$ cat src/rtl/stream_rescale_pkg.sv
// rtl/stream_rescale_pkg.sv - shared types and round-robin helper for the rescaler arbiter
//
// Contents:
//   arb_state_t  arbiter FSM encoding (idle / packet granted)
//   RR_MAX_SRC   widest request vector rr_pick accepts
//   rr_pick      first set request at or after ptr, wrapping at n_src
package stream_rescale_pkg;

    typedef enum logic {
        ARB_IDLE  = 1'b0,
        ARB_GRANT = 1'b1
    } arb_state_t;

    localparam int RR_MAX_SRC = 32;

    // Searches ptr, ptr+1, ... wrapping at n_src. The loop is bounded by a
    // constant so it unrolls in synthesis; slots at or beyond n_src are skipped.
    // Returns ptr when nothing is requesting (callers gate on |req).
    function automatic int rr_pick(input logic [RR_MAX_SRC-1:0] req,
                                   input int                    ptr,
                                   input int                    n_src);
        int   pick;
        int   idx;
        logic found;
        pick  = ptr;
        found = 1'b0;
        for (int k = 0; k < RR_MAX_SRC; k++) begin
            if (k < n_src) begin
                idx = ptr + k;
                if (idx >= n_src) begin
                    idx = idx - n_src;
                end
                if (!found && req[idx[4:0]]) begin
                    pick  = idx;
                    found = 1'b1;
                end
            end
        end
        return pick;
    endfunction

endpackage

$ cat src/rtl/stream_reg_slice.sv
// rtl/stream_reg_slice.sv - one-deep registered stream slice with data/keep/last/user
//
// Ports:
//   clk, rst_n                       clock, asynchronous active-low reset
//   i_s_tdata/tkeep/tlast/tuser      upstream beat
//   i_s_tvalid, o_s_tready           upstream handshake
//   o_m_tdata/tkeep/tlast/tuser      registered beat
//   o_m_tvalid, i_m_tready           downstream handshake
module stream_reg_slice #(
    parameter int DATA_W = 64,
    parameter int KEEP_W = 8,
    parameter int USER_W = 2
) (
    input  logic              clk,
    input  logic              rst_n,
    input  logic [DATA_W-1:0] i_s_tdata,
    input  logic [KEEP_W-1:0] i_s_tkeep,
    input  logic              i_s_tlast,
    input  logic [USER_W-1:0] i_s_tuser,
    input  logic              i_s_tvalid,
    output logic              o_s_tready,
    output logic [DATA_W-1:0] o_m_tdata,
    output logic [KEEP_W-1:0] o_m_tkeep,
    output logic              o_m_tlast,
    output logic [USER_W-1:0] o_m_tuser,
    output logic              o_m_tvalid,
    input  logic              i_m_tready
);

    logic [DATA_W-1:0] r_data;
    logic [KEEP_W-1:0] r_keep;
    logic              r_last;
    logic [USER_W-1:0] r_user;
    logic              r_valid;
    logic              w_load;

    // The register can take a beat when empty or when its current beat
    // leaves this cycle, so back-to-back streaming has no bubble.
    assign o_s_tready = !r_valid || i_m_tready;
    assign w_load     = i_s_tvalid && o_s_tready;

    always_ff @(posedge clk or negedge rst_n) begin
        if (!rst_n) begin
            r_data  <= '0;
            r_keep  <= '0;
            r_last  <= 1'b0;
            r_user  <= '0;
            r_valid <= 1'b0;
        end else if (w_load) begin
            r_data  <= i_s_tdata;
            r_keep  <= i_s_tkeep;
            r_last  <= i_s_tlast;
            r_user  <= i_s_tuser;
            r_valid <= 1'b1;
        end else if (i_m_tready) begin
            r_valid <= 1'b0;
        end
    end

    assign o_m_tdata  = r_data;
    assign o_m_tkeep  = r_keep;
    assign o_m_tlast  = r_last;
    assign o_m_tuser  = r_user;
    assign o_m_tvalid = r_valid;

endmodule

$ cat src/rtl/stream_rescale_arbiter.sv
// rtl/stream_rescale_arbiter.sv - packet-level round-robin arbiter feeding one stream_rescale slave port
//
// Ports:
//   clk, rst_n     clock, asynchronous active-low reset
//   s_data_in      per-source lane data          s_keep_in   per-source lane mask
//   s_last_in      per-source end of packet      s_valid_in  per-source beat valid
//   s_ready_out    per-source beat accept
//   m_data_out/m_keep_out/m_last_out/m_valid_out  registered beat to rescaler
//   m_ready_in     rescaler ready
//   m_src_out      source owning the beat in the output register
//   busy_out       a packet grant is open
module stream_rescale_arbiter
    import stream_rescale_pkg::*;
#(
    parameter  int N_SRC        = 4,
    parameter  int T_DATA_WIDTH = 8,
    parameter  int KEEP_WIDTH   = 8,
    localparam int SRC_W        = $clog2(N_SRC)
) (
    input  logic                                              clk,
    input  logic                                              rst_n,
    input  logic [N_SRC-1:0][KEEP_WIDTH-1:0][T_DATA_WIDTH-1:0] s_data_in,
    input  logic [N_SRC-1:0][KEEP_WIDTH-1:0]                   s_keep_in,
    input  logic [N_SRC-1:0]                                   s_last_in,
    input  logic [N_SRC-1:0]                                   s_valid_in,
    output logic [N_SRC-1:0]                                   s_ready_out,
    output logic [KEEP_WIDTH-1:0][T_DATA_WIDTH-1:0]            m_data_out,
    output logic [KEEP_WIDTH-1:0]                              m_keep_out,
    output logic                                               m_last_out,
    output logic                                               m_valid_out,
    input  logic                                               m_ready_in,
    output logic [SRC_W-1:0]                                   m_src_out,
    output logic                                               busy_out
);

    localparam int  DATA_W   = KEEP_WIDTH * T_DATA_WIDTH;
    localparam logic ST_IDLE  = ARB_IDLE;
    localparam logic ST_GRANT = ARB_GRANT;

    logic             r_state;
    logic [SRC_W-1:0] r_rr_ptr;
    logic [SRC_W-1:0] r_grant;

    logic [SRC_W-1:0]      w_pick;
    logic [SRC_W-1:0]      w_pick_next;
    logic                  w_any_req;
    logic                  w_slot_free;
    logic                  w_accept;
    logic                  w_load;
    logic [DATA_W-1:0]     w_beat_data;
    logic [KEEP_WIDTH-1:0] w_beat_keep;
    logic                  w_beat_last;
    logic [DATA_W-1:0]     w_out_data;

    assign w_any_req   = |s_valid_in;
    assign w_pick      = SRC_W'(rr_pick(32'(s_valid_in), int'(r_rr_ptr), N_SRC));
    assign w_pick_next = (w_pick == SRC_W'(N_SRC - 1)) ? '0 : w_pick + SRC_W'(1);

    assign w_beat_data = s_data_in[r_grant];
    assign w_beat_keep = s_keep_in[r_grant];
    assign w_beat_last = s_last_in[r_grant];

    assign w_accept = (r_state == ST_GRANT) && s_valid_in[r_grant] && w_slot_free;

    // An empty non-last beat carries nothing for the rescaler, so it is
    // consumed without loading the register. An empty last beat still goes
    // through so the packet boundary reaches downstream.
    assign w_load = w_accept && ((|w_beat_keep) || w_beat_last);

    always_comb begin
        s_ready_out = '0;
        if (r_state == ST_GRANT) begin
            s_ready_out[r_grant] = w_slot_free;
        end
    end

    always_ff @(posedge clk or negedge rst_n) begin
        if (!rst_n) begin
            r_state  <= ST_IDLE;
            r_rr_ptr <= '0;
            r_grant  <= '0;
        end else begin
            case (r_state)
                ST_IDLE: begin
                    if (w_any_req) begin
                        r_grant  <= w_pick;
                        r_rr_ptr <= w_pick_next;
                        r_state  <= ST_GRANT;
                    end
                end
                default: begin
                    if (w_accept && w_beat_last) begin
                        r_state <= ST_IDLE;
                    end
                end
            endcase
        end
    end

    assign busy_out = (r_state == ST_GRANT);

    stream_reg_slice #(
        .DATA_W (DATA_W),
        .KEEP_W (KEEP_WIDTH),
        .USER_W (SRC_W)
    ) u_out_slice (
        .clk        (clk),
        .rst_n      (rst_n),
        .i_s_tdata  (w_beat_data),
        .i_s_tkeep  (w_beat_keep),
        .i_s_tlast  (w_beat_last),
        .i_s_tuser  (r_grant),
        .i_s_tvalid (w_load),
        .o_s_tready (w_slot_free),
        .o_m_tdata  (w_out_data),
        .o_m_tkeep  (m_keep_out),
        .o_m_tlast  (m_last_out),
        .o_m_tuser  (m_src_out),
        .o_m_tvalid (m_valid_out),
        .i_m_tready (m_ready_in)
    );

    assign m_data_out = w_out_data;

endmodule
$ cat config.mk
export PLATFORM = asap7
export DESIGN_NAME = stream_rescale_arbiter
export DESIGN_NICKNAME = d
export VERILOG_FILES = /design/src/rtl/stream_rescale_pkg.sv /design/src/rtl/stream_reg_slice.sv /design/src/rtl/stream_rescale_arbiter.sv
export SDC_FILE = /design/constraint.sdc
export NUM_CORES = 1
export LEC_CHECK = 0
export ABC_AREA = 0
export BUFFER_PORTS_ARGS = -buffer_cell BUFx2_ASAP7_75t_R
export CAP_MARGIN = 10
export CORE_UTILIZATION = 49
export CORNER = TC
export DETAILED_ROUTE_END_ITERATION = 7
export PLACE_DENSITY = 0.95
export SLEW_MARGIN = 5
export SYNTH_ARGS = -nofsm -noshare
export SYNTH_HDL_FRONTEND = slang
export SYNTH_SLANG_ARGS = --single-unit
$ cat constraint.sdc
# times in ps, capacitances in fF
create_clock -name clk -period 430 [get_ports clk]
set_clock_uncertainty 10 [all_clocks]
set_input_delay 64.5 -clock clk [delete_from_list [all_inputs] [get_ports clk]]
set_output_delay 64.5 -clock clk [all_outputs]
set_load 2 [all_outputs]
==> results of run 1 <==
## worst max-delay path, stage by stage, from the launching register on
cell,delay (ps)
DFFASRHQNx1,71
BUFx6f,31
BUFx3,36
AND2x2,32
AO211x2,24
AO22x1,28
OR4x1,49
NAND2x2,18
BUFx6f,35
AO22x2,41
## state kept, by name, indices dropped and copies added (netlist names)
register,cells
r_rr_ptr,2
u_out_slice.o_m_tvalid,1
u_out_slice.o_m_tlast,1
busy_out,1
r_grant,2
u_out_slice.o_m_tkeep,8
u_out_slice.o_m_tuser,2
u_out_slice.o_m_tdata,64
## area by class of cell
class | instances | area share
Inverter | 84 | 0.0290
Sequential cell | 81 | 0.238
Clock buffer | 13 | 0.0112
Tie cell | 81 | 0.0275
Clock inverter | 2 | 0.00113
Timing Repair Buffer | 395 | 0.228
Tap cell | 102 | 0.0231
Multi-Input combinational cell | 543 | 0.441
## metal layers
layer / GRT usage / routed length, um / vias up
M6: 0 / 0 / 0
M1: - / - / 3429
M4: 0.0566 / 428 / 237
M3: 0.247 / 1280 / 888
M7: 0 / 0 / -
M5: 0.0622 / 240 / 0
M2: 0.266 / 831 / 4617
## cells in the final DEF, fill, tap and decap left out, types with 2 or more instances in the layout
master	count
AND2x2	153
AND3x1	8
AO211x2	18
AO21x1	138
AO221x1	2
AO22x1	11
AO22x2	56
AO32x1	6
AOI21x1	2
AOI22x1	2
BUFx2	381
BUFx3	9
BUFx4	9
BUFx6f	6
DFFASRHQNx1	81
INVx1	82
INVx3	2
NOR2x1	3
OA211x2	67
OR2x2	65
OR4x1	3
TIEHIx1	81
XNOR2x2	3
## power by group
part	internal, W	switching, W	total (W)	leakage (nW)
combinational	0.000740	0.000637	0.00138	79.1
clock	0.0000615	0.0000740	0.000136	1.91
sequential	0.000392	0.0000409	0.000433	13.9
## metrics by stage
stage	area, um2	util	hold WS [ps]	total power [W]
finish	129	0.666	12.2	0.00195
CTS	129	0.666	16.7	0.00194
detailed placement	127	0.657	48.6	0.00181
global route	129	0.666	15.3	0.00201
global placement	127	0.657	47.0	0.00178
floorplan	101	-	33.3	0.00158
## cell families (layout without fill, tap and decap cells)
kind of cell              Yosys count  after routing
DFF                                81             81
xor gates and xnor gates            3              3
other                               1             81
and+or+nand+nor                   236            236
buffers and inverters             156            494
AOI/OAI and AO/OA                 304            304
## how the worst min path moves through the flow
stage	start	end	cells after the start
after floorplan	rst_n	busy_out	0
after global placement	u_out_slice.o_m_tuser[1]	u_out_slice.o_m_tuser[1]	1
after detailed placement	u_out_slice.o_m_tuser[1]	u_out_slice.o_m_tuser[1]	1
after CTS	m_ready_in	u_out_slice.o_m_tvalid	3
after global routing	m_ready_in	u_out_slice.o_m_tvalid	3
final	rst_n	u_out_slice.o_m_tdata[36]	1
## what timing repair did
item,4_1_cts,5_1_grt
pin swaps,0,0
setup buffers,0,1
resized for setup,2,0
setup endpoints to repair,1,38
==> impl_results.md, run 1 <==
* Drt total wl at 2780 um
* Worst Hold Class: in2async
* Clock Latency Late Sink at 64 ps
* FF-to-FF Start: r_grant[0]
* CP endpoint kind: flop
* Vias in the first global route at 8,708
* Core ar. at 193 um2
* Simple-Gate Fraction of Synth Area at 0.214
* Die W at 16.1 um
* CTS sink count at 81
* Total GRT Usage at 0.128
* I/O pin count at 380
* Fin. max-slew vios at 0
* Final setup fails at 0
* Die Y-Extent at 16.1 um
* Top cells by count, synth: 153 x AND2x2, 138 x AO21x1, 82 x INVx1, 81 x DFFASRHQNx1, 67 x OA211x2
* Startpoint class of the critical path: flop
* Dpl hpwl at 2200 um
* Seq/Total Area, Yosys at 0.316
* Post-route clock period utilization at 0.980
* Hold-fix buffer count after cts at 0
* Complex-gate fraction of the synthesized area at 0.366
* Cells after DPL at 1,285
* DRT iter0 DRCs at 256
* Die ar. at 259 um2
* Setup_tns at 0 ps
* Finished Layout Cells at 1,301
* Largest family of logic cells by synthesized area: compound AO/OA/AOI/OAI gates
* Remaining global-route overflow at 0
* RSZ-0062 raised after global routing: false
* Static Leak at 95.0 nW
* Outcome: finished clean
* DRT Pass-1 Iters at 4
* Area of the multi-input gates at 56.8 um2
* PortBufs at 379
* Critical Path End: u_out_slice.o_m_tdata[8]
* FFs w/ async S/R, synth at 1.00
* Final hold violations at 0
* Least-Margin Pin Slew at 208 ps
* Clock-pin slew on the worst setup and hold paths at 25 ps
* Via count at 9,171
* Gate Count Post-Synth at 781
* Avg Cell Area, Syn at 0.124 um2
* Fill cells at 961
* Tmin final at 421 ps
* Row cnt at 51
* Placer Congestion at 0.574
* Cts bufs inserted at 9
* H-tree Lvls at 3
* Share of cells above drive strength 1 at 0.648
* Dominant synthesized flop cell: DFFASRHQNx1
* Post-place setup slack at 17.3 ps
* WL per Instance at 2.13 um
* Worst R2R Setup Slack at 9 ps
* Cell Pwr Density at 15,100 nW/um2
* Crit Path Max Fanout at 50
* Clk root buf: BUFx4
* Share of the synthesized area in the top cell type at 0.316
* Largest net degree at the start of global routing at 79
* Max IR drop VDD at 5630 uV
* Area Growth Syn to Fin at 32.5%
* Max_slew headroom at 0.349
* Reg area at 30.7 um2
* Synth Warn # at 1
* Clock Path Buffers at 2
* Yosys reg bits at 81
* Vias/cell at 7.05
* Worst Path Required at 467 ps
* Final worst slack at 8.75 ps
* Syn Std Cell Area at 97.2 um2
* Post-synth cell types at 28
* R2r worst-path depth at 9
* Top-count cell post-synth: AND2x2
* Critical Path Source: r_grant[0]
* Post-synthesis xor/xnor area fraction at 0.00495
* Fmax achieved at 2.37 GHz
* Crit path kind: reg2reg
* Critical R2R Capture: u_out_slice.o_m_tdata[8]
* Crit path DAT at 458 ps
* DRC errors left at 0
* MaxCap Viol Count at 0
* Nets at 1,494
* Synthesized-area fraction occupied by adder cells at 0
* CTS tree: built
* Number of routed nets with antenna violations at 0
* Initial core utilization at 0.503
* Ranking of synthesized cells by area: DFFASRHQNx1 32%, AND2x2 14%, AO21x1 12%
* Antenna cells at 0
* Cell taking the most area after synthesis: DFFASRHQNx1
* First-pass GRT wire length at 4320 um
Note: power is estimated with default switching activity, not from simulation.
==> inputs of run 2 (changes only) <==
--- a/config.mk
+++ b/config.mk
@@ -5,13 +5,14 @@
 export SDC_FILE = /design/constraint.sdc
 export NUM_CORES = 1
 export LEC_CHECK = 0
-export ABC_AREA = 0
+export ABC_AREA = 1
 export BUFFER_PORTS_ARGS = -buffer_cell BUFx2_ASAP7_75t_R
 export CAP_MARGIN = 10
-export CORE_UTILIZATION = 49
+export CORE_ASPECT_RATIO = 0.7
+export CORE_UTILIZATION = 47
 export CORNER = TC
 export DETAILED_ROUTE_END_ITERATION = 7
-export PLACE_DENSITY = 0.95
+export PLACE_DENSITY = 0.94
 export SLEW_MARGIN = 5
 export SYNTH_ARGS = -nofsm -noshare
 export SYNTH_HDL_FRONTEND = slang
==> impl_results.md, run 2 <==
* DRT iter0 DRCs at 297 (+16%)
* WL per Instance at 2.20 um (+3.0%)
* Max FFs per register at 64 (unchanged)
* Total GRT Usage at 0.126 (-0.00261)
* CP endpoint kind: flop
* Area Growth Syn to Fin at 39.6%
* Placer Congestion at 0.591 (+3.0%)
* Outcome: finished clean
* Die ar. at 240 um2 (-7.3%)
* Post-route clock period utilization at 0.937 (-0.0422)
* Core ar. at 178 um2 (-8.2%)
* DRC errors left at 0 (unchanged)
* Yosys reg bits at 81 (unchanged)
* DR WL M3 at 1130 um (-11%)
* Most frequent cells in the layout: 379 x BUFx2, 103 x NAND2x1, 96 x INVx1
* Syn Std Cell Area at 85.0 um2 (-12%)
* DR WL M4 at 501 um (+17%)
* M2 WL at 726 um (-13%)
* Avg Cell Area, Syn at 0.135 um2 (+8.7%)
* Die W at 18.1 um (+12%)
* Share of the core filled with cells at 0.669 (+0.00250)
* First-pass GRT wire length at 3900 um (-9.8%)
* Final hold violations at 0 (unchanged)
* Ranking of synthesized cells by area: DFFASRHQNx1 36%, OAI21x1 12%, AO221x1 11%
* CTS tree: built
* Least-Margin Pin Slew at 205 ps (-3.50 ps)
* Synth Warn # at 1 (unchanged)
* Dominant synthesized flop cell: DFFASRHQNx1
* Share of the synthesized area in the top cell type at 0.361 (+0.0450)
* Remaining global-route overflow at 0 (unchanged)
* Nets at 1,366 (-8.6%)
* Crit path kind: reg2reg
* Cell Pwr Density at 15,700 nW/um2 (+3.8%)
* H-tree Lvls at 3 (unchanged)
* Setup_tns at 0 ps (unchanged)
* Startpoint class of the critical path: flop
* DRT Pass-1 Iters at 4 (unchanged)
* Antenna cells at 0 (unchanged)
* Clock Latency Late Sink at 65 ps (about the same)
* Combinational share of power at 0.672 (-0.036)
* P_int at 0.000973 W (-18%)
* Drt total wl at 2530 um (-8.8%)
* Gate Count Post-Synth at 629 (-19%)
* Clock-pin slew on the worst setup and hold paths at 26 ps (+2 ps)
* Worst Hold Class: in2reg
* Reg power frac at 0.248 (+0.026)
* Dpl hpwl at 2100 um (-4.8%)
* Share of cells above drive strength 1 at 0.405 (-0.243)
* Final setup fails at 0 (unchanged)
* Number of routed nets with antenna violations at 0 (unchanged)
* Max IR drop VDD at 7300 uV (+30%)
* Row cnt at 41 (-20%)
* Top-count cell post-synth: NAND2x1
* Vias/cell at 6.93 (-1.7%)
* Fmax achieved at 2.48 GHz (+4.5%)
* Switching part of the total at 0.477 (+0.0907)
* Post-synth cell types at 28 (unchanged)
* Via count at 7,991 (-13%)
* Most common cell after layout, fill and taps aside: BUFx2
* Crit Path Max Fanout at 52 (+4.0%)
* MaxCap Viol Count at 0 (unchanged)
* Die Y-Extent at 13.3 um (-18%)
* Tmin final at 403 ps (-18.1 ps)
* I/O pin count at 380 (unchanged)
* Max_slew headroom at 0.360 (+0.0109)
* Initial core utilization at 0.479 (-0.0235)
* Static Leak at 80.0 nW (-16%)
* Cell taking the most area after synthesis: DFFASRHQNx1
* Vias in the first global route at 7,708 (-11%)
* Crit path DAT at 450 ps (-8 ps)
* Cts bufs inserted at 9 (unchanged)
* Clock Path Buffers at 2 (unchanged)
* Top cells by count, synth: 103 x NAND2x1, 96 x INVx1, 87 x OAI21x1, 81 x DFFASRHQNx1, 67 x AO22x1
* RSZ-0062 raised after global routing: false
* Psw at 0.000889 W (+18%)
* Worst Path Required at 477 ps (+10 ps)
* Fin. max-slew vios at 0 (unchanged)
* Clk root buf: BUFx4
* CTS sink count at 81 (unchanged)
* Clock power share at 0.080 (+0.010)
* FFs w/ async S/R, synth at 1.00 (unchanged)
* PortBufs at 379 (unchanged)
* Seq/Total Area, Yosys at 0.361 (+0.0450)
* Largest net degree at the start of global routing at 57 (-28%)
==> run 2: cell count changes after synthesis, moves of 62 or more <==
cell	previous run	this run
NAND2x1	1	103
AO221x1	2	64
OR2x2	65	0
AND2x2	153	11
AO21x1	138	5
OA211x2	67	0
OAI21x1	0	87
==> run 2: cell families after synthesis <==
kind of cell / count (synthesis) / share of synthesized area
flops: 81 / 0.361
other cells: 1 / 0.000514
simple gates: 151 / 0.160
compound gates: 244 / 0.370
xor+xnor: 3 / 0.00566
buf+inv: 149 / 0.103
==> run 2: power by group through the flow <==
stage | combinational (W) | clock [W] | sequential [W]
6_report | 0.00125 | 0.000148 | 0.000462
5_1_grt | 0.00132 | 0.000158 | 0.000470
4_1_cts | 0.00124 | 0.000150 | 0.000469
3_5_place_dp | 0.00124 | 0 | 0.000475
3_3_place_gp | 0.00122 | 0 | 0.000472
2_1_floorplan | 0.00101 | 0 | 0.000451
==> run 2: per-stage QoR <==
step                cell area, um2  setup WS (ps)  hold WS [ps]  cells  total power, W
finish                         119           26.9          12.1   1153         0.00186
global route                   119           16.3          7.17   1153         0.00194
CTS                            118           21.9          9.36   1151         0.00186
detailed placement             117           24.9          46.5   1136         0.00171
global placement               117           32.9          46.3   1136         0.00169
floorplan                     88.5           85.4          33.3    709         0.00146
==> run 2: layout make-up <==
cell class / count / area (um2)
Fill cell: 934 / 58.8
Tie cell: 81 / 3.54
Tap cell: 82 / 2.39
Multi-Input combinational cell: 398 / 45.6
Sequential cell: 81 / 30.7
Clock buffer: 12 / 1.53
Clock inverter: 3 / 0.248
Inverter: 99 / 4.42
Timing Repair Buffer: 397 / 30.3
==> run 2: critical path, stage by stage, from the launching register on <==
cell and delay, ps:
DFFASRHQNx1 63, BUFx6f 26, INVx4 14, NOR2x2 36, NAND2x1 22, AND3x1 30
AND2x2 23, AND3x1 27, AOI21x1 28, BUFx24 41, NAND2x1 32, OAI21x1 14
==> run 2: timing repair <==
action	CTS	global route
endpoints found under the hold margin	0	0
gates resized for setup	0	1
setup buffers	0	2
setup endpoints to repair	0	50
hold buffers	0	0
==> run 2: layer usage <==
| metal | GRT usage | up-vias | part of all wire |
|---|---|---|---|
| M1 | - | 2998 | - |
| M2 | 0.252 | 4016 | 0.29 |
| M3 | 0.241 | 786 | 0.45 |
| M4 | 0.0801 | 191 | 0.20 |
| M5 | 0.0503 | 0 | 0.068 |
| M6 | 0 | 0 | 0 |
| M7 | 0 | - | 0 |
==> run 2: worst paths after layout <==
path	from	depth (start not counted)	slack, ps	to
worst max-delay path	r_grant[0]	11	27	u_out_slice.o_m_tdata[21]
worst min-delay path	m_ready_in	3	12	u_out_slice.o_m_tvalid
worst max register to register	r_grant[0]	11	27	u_out_slice.o_m_tdata[21]
worst min register to register	u_out_slice.o_m_tdata[21]	1	45	u_out_slice.o_m_tdata[21]
max in group asynchronous	rst_n	2	281	u_out_slice.o_m_tdata[44]
min in group asynchronous	rst_n	1	17	u_out_slice.o_m_tdata[5]
==> inputs of run 3 (changes only) <==
--- a/config.mk
+++ b/config.mk
@@ -8,11 +8,13 @@
 export ABC_AREA = 1
 export BUFFER_PORTS_ARGS = -buffer_cell BUFx2_ASAP7_75t_R
 export CAP_MARGIN = 10
+export CELL_PAD_IN_SITES_DETAIL_PLACEMENT = 2
+export CELL_PAD_IN_SITES_GLOBAL_PLACEMENT = 2
 export CORE_ASPECT_RATIO = 0.7
-export CORE_UTILIZATION = 47
+export CORE_UTILIZATION = 27
 export CORNER = TC
 export DETAILED_ROUTE_END_ITERATION = 7
-export PLACE_DENSITY = 0.94
+export PLACE_DENSITY = 0.93
 export SLEW_MARGIN = 5
 export SYNTH_ARGS = -nofsm -noshare
 export SYNTH_HDL_FRONTEND = slang
==> impl_results.md, run 3 (synthesis gave the netlist of run 2 again) <==
* Die ar. at 391 um2 (+63%)
* Crit path DAT at 454 ps (+4 ps)
* Clock Path Buffers at 2 (unchanged)
* GRT M3 Usage at 0.175 (-0.0658)
* Area Growth Syn to Fin at 39.8%
* Static Leak at 78.7 nW (-1.6%)
* Die W at 23.2 um (+28%)
* Setup_tns at 0 ps (unchanged)
* Outcome: finished clean
* Cts bufs inserted at 9 (unchanged)
* Max_slew headroom at 0.461 (+0.102)
* Fill cells at 1,987 (+110%)
* Most frequent cells in the layout: 379 x BUFx2, 103 x NAND2x1, 96 x INVx1
* MaxCap Viol Count at 0 (unchanged)
* Crit path kind: reg2reg
* First-pass GRT wire length at 4700 um (+21%)
* Vias in the first global route at 8,268 (+7.3%)
* Worst Hold Class: in2async
* Fin. max-slew vios at 0 (unchanged)
* Worst Path Required at 464 ps (-13 ps)
* Drt total wl at 3130 um (+23%)
* RSZ-0062 raised after global routing: false
* Final worst slack at 9.58 ps (-17.3 ps)
* H-tree Lvls at 3 (unchanged)
* PortBufs at 379 (unchanged)
* Remaining global-route overflow at 0 (unchanged)
* Most common cell after layout, fill and taps aside: BUFx2
* Clock-pin slew on the worst setup and hold paths at 27 ps (about the same)
* DR WL M3 at 1320 um (+17%)
* I/O pin count at 380 (unchanged)
* Least-Margin Pin Slew at 172 ps (-32.5 ps)
* Largest net degree at the start of global routing at 59 (+3.5%)
* CTS tree: built
* Share of the core filled with cells at 0.385 (-0.283)
* Max IR drop VDD at 5820 uV (-20%)
* DRC errors left at 0 (unchanged)
* Final hold violations at 0 (unchanged)
* Die Y-Extent at 16.8 um (+27%)
* Post-place setup slack at 5.87 ps (-19.0 ps)
* M2 WL at 1080 um (+49%)
* CTS sink count at 81 (unchanged)
* Vias/cell at 6.78 (-2.1%)
* Cell Pwr Density at 15,600 nW/um2 (-0.71%)
* WL per Instance at 2.65 um (+20%)
* Post-route clock period utilization at 0.978 (+0.0403)
* Startpoint class of the critical path: flop
* DRT iter0 DRCs at 311 (+4.7%)
* GRT M4 Usage at 0.0664 (-0.0137)
* Total GRT Usage at 0.0959 (-0.0298)
* Clock Latency Late Sink at 65 ps (about the same)
* Row cnt at 54 (+32%)
* # resized after CTS at 0 (unchanged)
* Share of cells above drive strength 1 at 0.406 (+0.000730)
* Nets at 1,369 (+0.22%)
* M2 GRT Util at 0.196 (-0.0558)
* Placer Congestion at 0.574 (-2.8%)
* Fmax achieved at 2.38 GHz (-4.1%)
* Hold Slack at 10.2 ps (-1.86 ps)
* Busiest grt layer: M2
* Max FFs per register at 64 (unchanged)
* Clk root buf: BUFx4
* Crit Path Max Fanout at 58 (+12%)
* DR WL M4 at 505 um (+0.80%)
* Number of routed nets with antenna violations at 0 (unchanged)
* Final setup fails at 0 (unchanged)
* Via count at 8,017 (+0.33%)
* Initial core utilization at 0.276 (-0.203)
* Antenna cells at 0 (unchanged)
* CP endpoint kind: flop
* DRT Pass-1 Iters at 4 (unchanged)
* Core ar. at 309 um2 (+74%)
* Tmin final at 420 ps (+17.3 ps)
* Dpl hpwl at 2610 um (+24%)
[run 3: cell count changes in the layout (fill, tap and decap cells not counted)]
cell	before	now
BUFx8	0	1
NOR2x1	20	21
BUFx3	11	13
INVx4	3	2
BUFx6f	4	6
BUFx24	2	0
NOR2x2	3	2
BUFx10	4	2
INVx3	2	5
[run 3: cell type report]
type / instances / area (um2) / share of cell area
multi-input cells: 398 / 45.6 / 0.383
flip-flops and latches: 81 / 30.7 / 0.258
repair buffers: 400 / 30.0 / 0.253
inverters: 99 / 4.42 / 0.0372
tie cells: 81 / 3.54 / 0.0298
well taps: 108 / 3.15 / 0.0265
clock buffers: 10 / 1.09 / 0.00920
clock inverters: 5 / 0.379 / 0.00319
[run 3: final timing paths]
path	from	endpoint	slack, ps	cells after the start
setup / recovery	r_grant[1]	u_out_slice.o_m_tdata[47]	10	11
hold / removal	rst_n	u_out_slice.o_m_tdata[58]	10	2
setup reg to reg	r_grant[1]	u_out_slice.o_m_tdata[47]	10	11
hold reg to reg	u_out_slice.o_m_tdata[14]	u_out_slice.o_m_tdata[14]	45	1
max in group asynchronous	rst_n	u_out_slice.o_m_tdata[25]	288	3
min in group clk	m_ready_in	u_out_slice.o_m_tvalid	13	3
[run 3: metrics by stage]
stage / std cells / cell area [um2] / power, W
2_1_floorplan: 709 / 88.5 / 0.00146
3_3_place_gp: 1163 / 117 / 0.00171
3_5_place_dp: 1163 / 117 / 0.00173
4_1_cts: 1179 / 119 / 0.00187
5_1_grt: 1182 / 119 / 0.00195
6_report: 1182 / 119 / 0.00185
[run 3: per-layer routing]
layer  share of wire  vias up
M2              0.35     4203
M4              0.16      196
M5             0.070        0
M3              0.42      614
M7                 0        -
M1                 -     3004
M6                 0        0
[run 3: critical path: stages, from the launching register on]
cell and delay (ps):
DFFASRHQNx1 65, BUFx6f 26, NOR2x1 17, BUFx6f 33, AO22x1 37, AOI211x1 18, NAND2x1 23, NOR2x1 16
AOI21x1 21, BUFx6f 43, NAND2x1 27, OAI21x1 13
[run 3: report_power, final]
group	leakage, nW	total [W]	internal [W]	switching, W
logic	63.3	0.00126	0.000516	0.000740
clock network	1.72	0.000133	0.0000505	0.0000821
registers	13.7	0.000462	0.000375	0.0000872
[run 3: timing repair]
action | CTS | global route
hold buffers | 1 | 0
setup buffers | 0 | 3
endpoints found under the hold margin | 1 | 0
endpoints found under the setup margin | 0 | 62
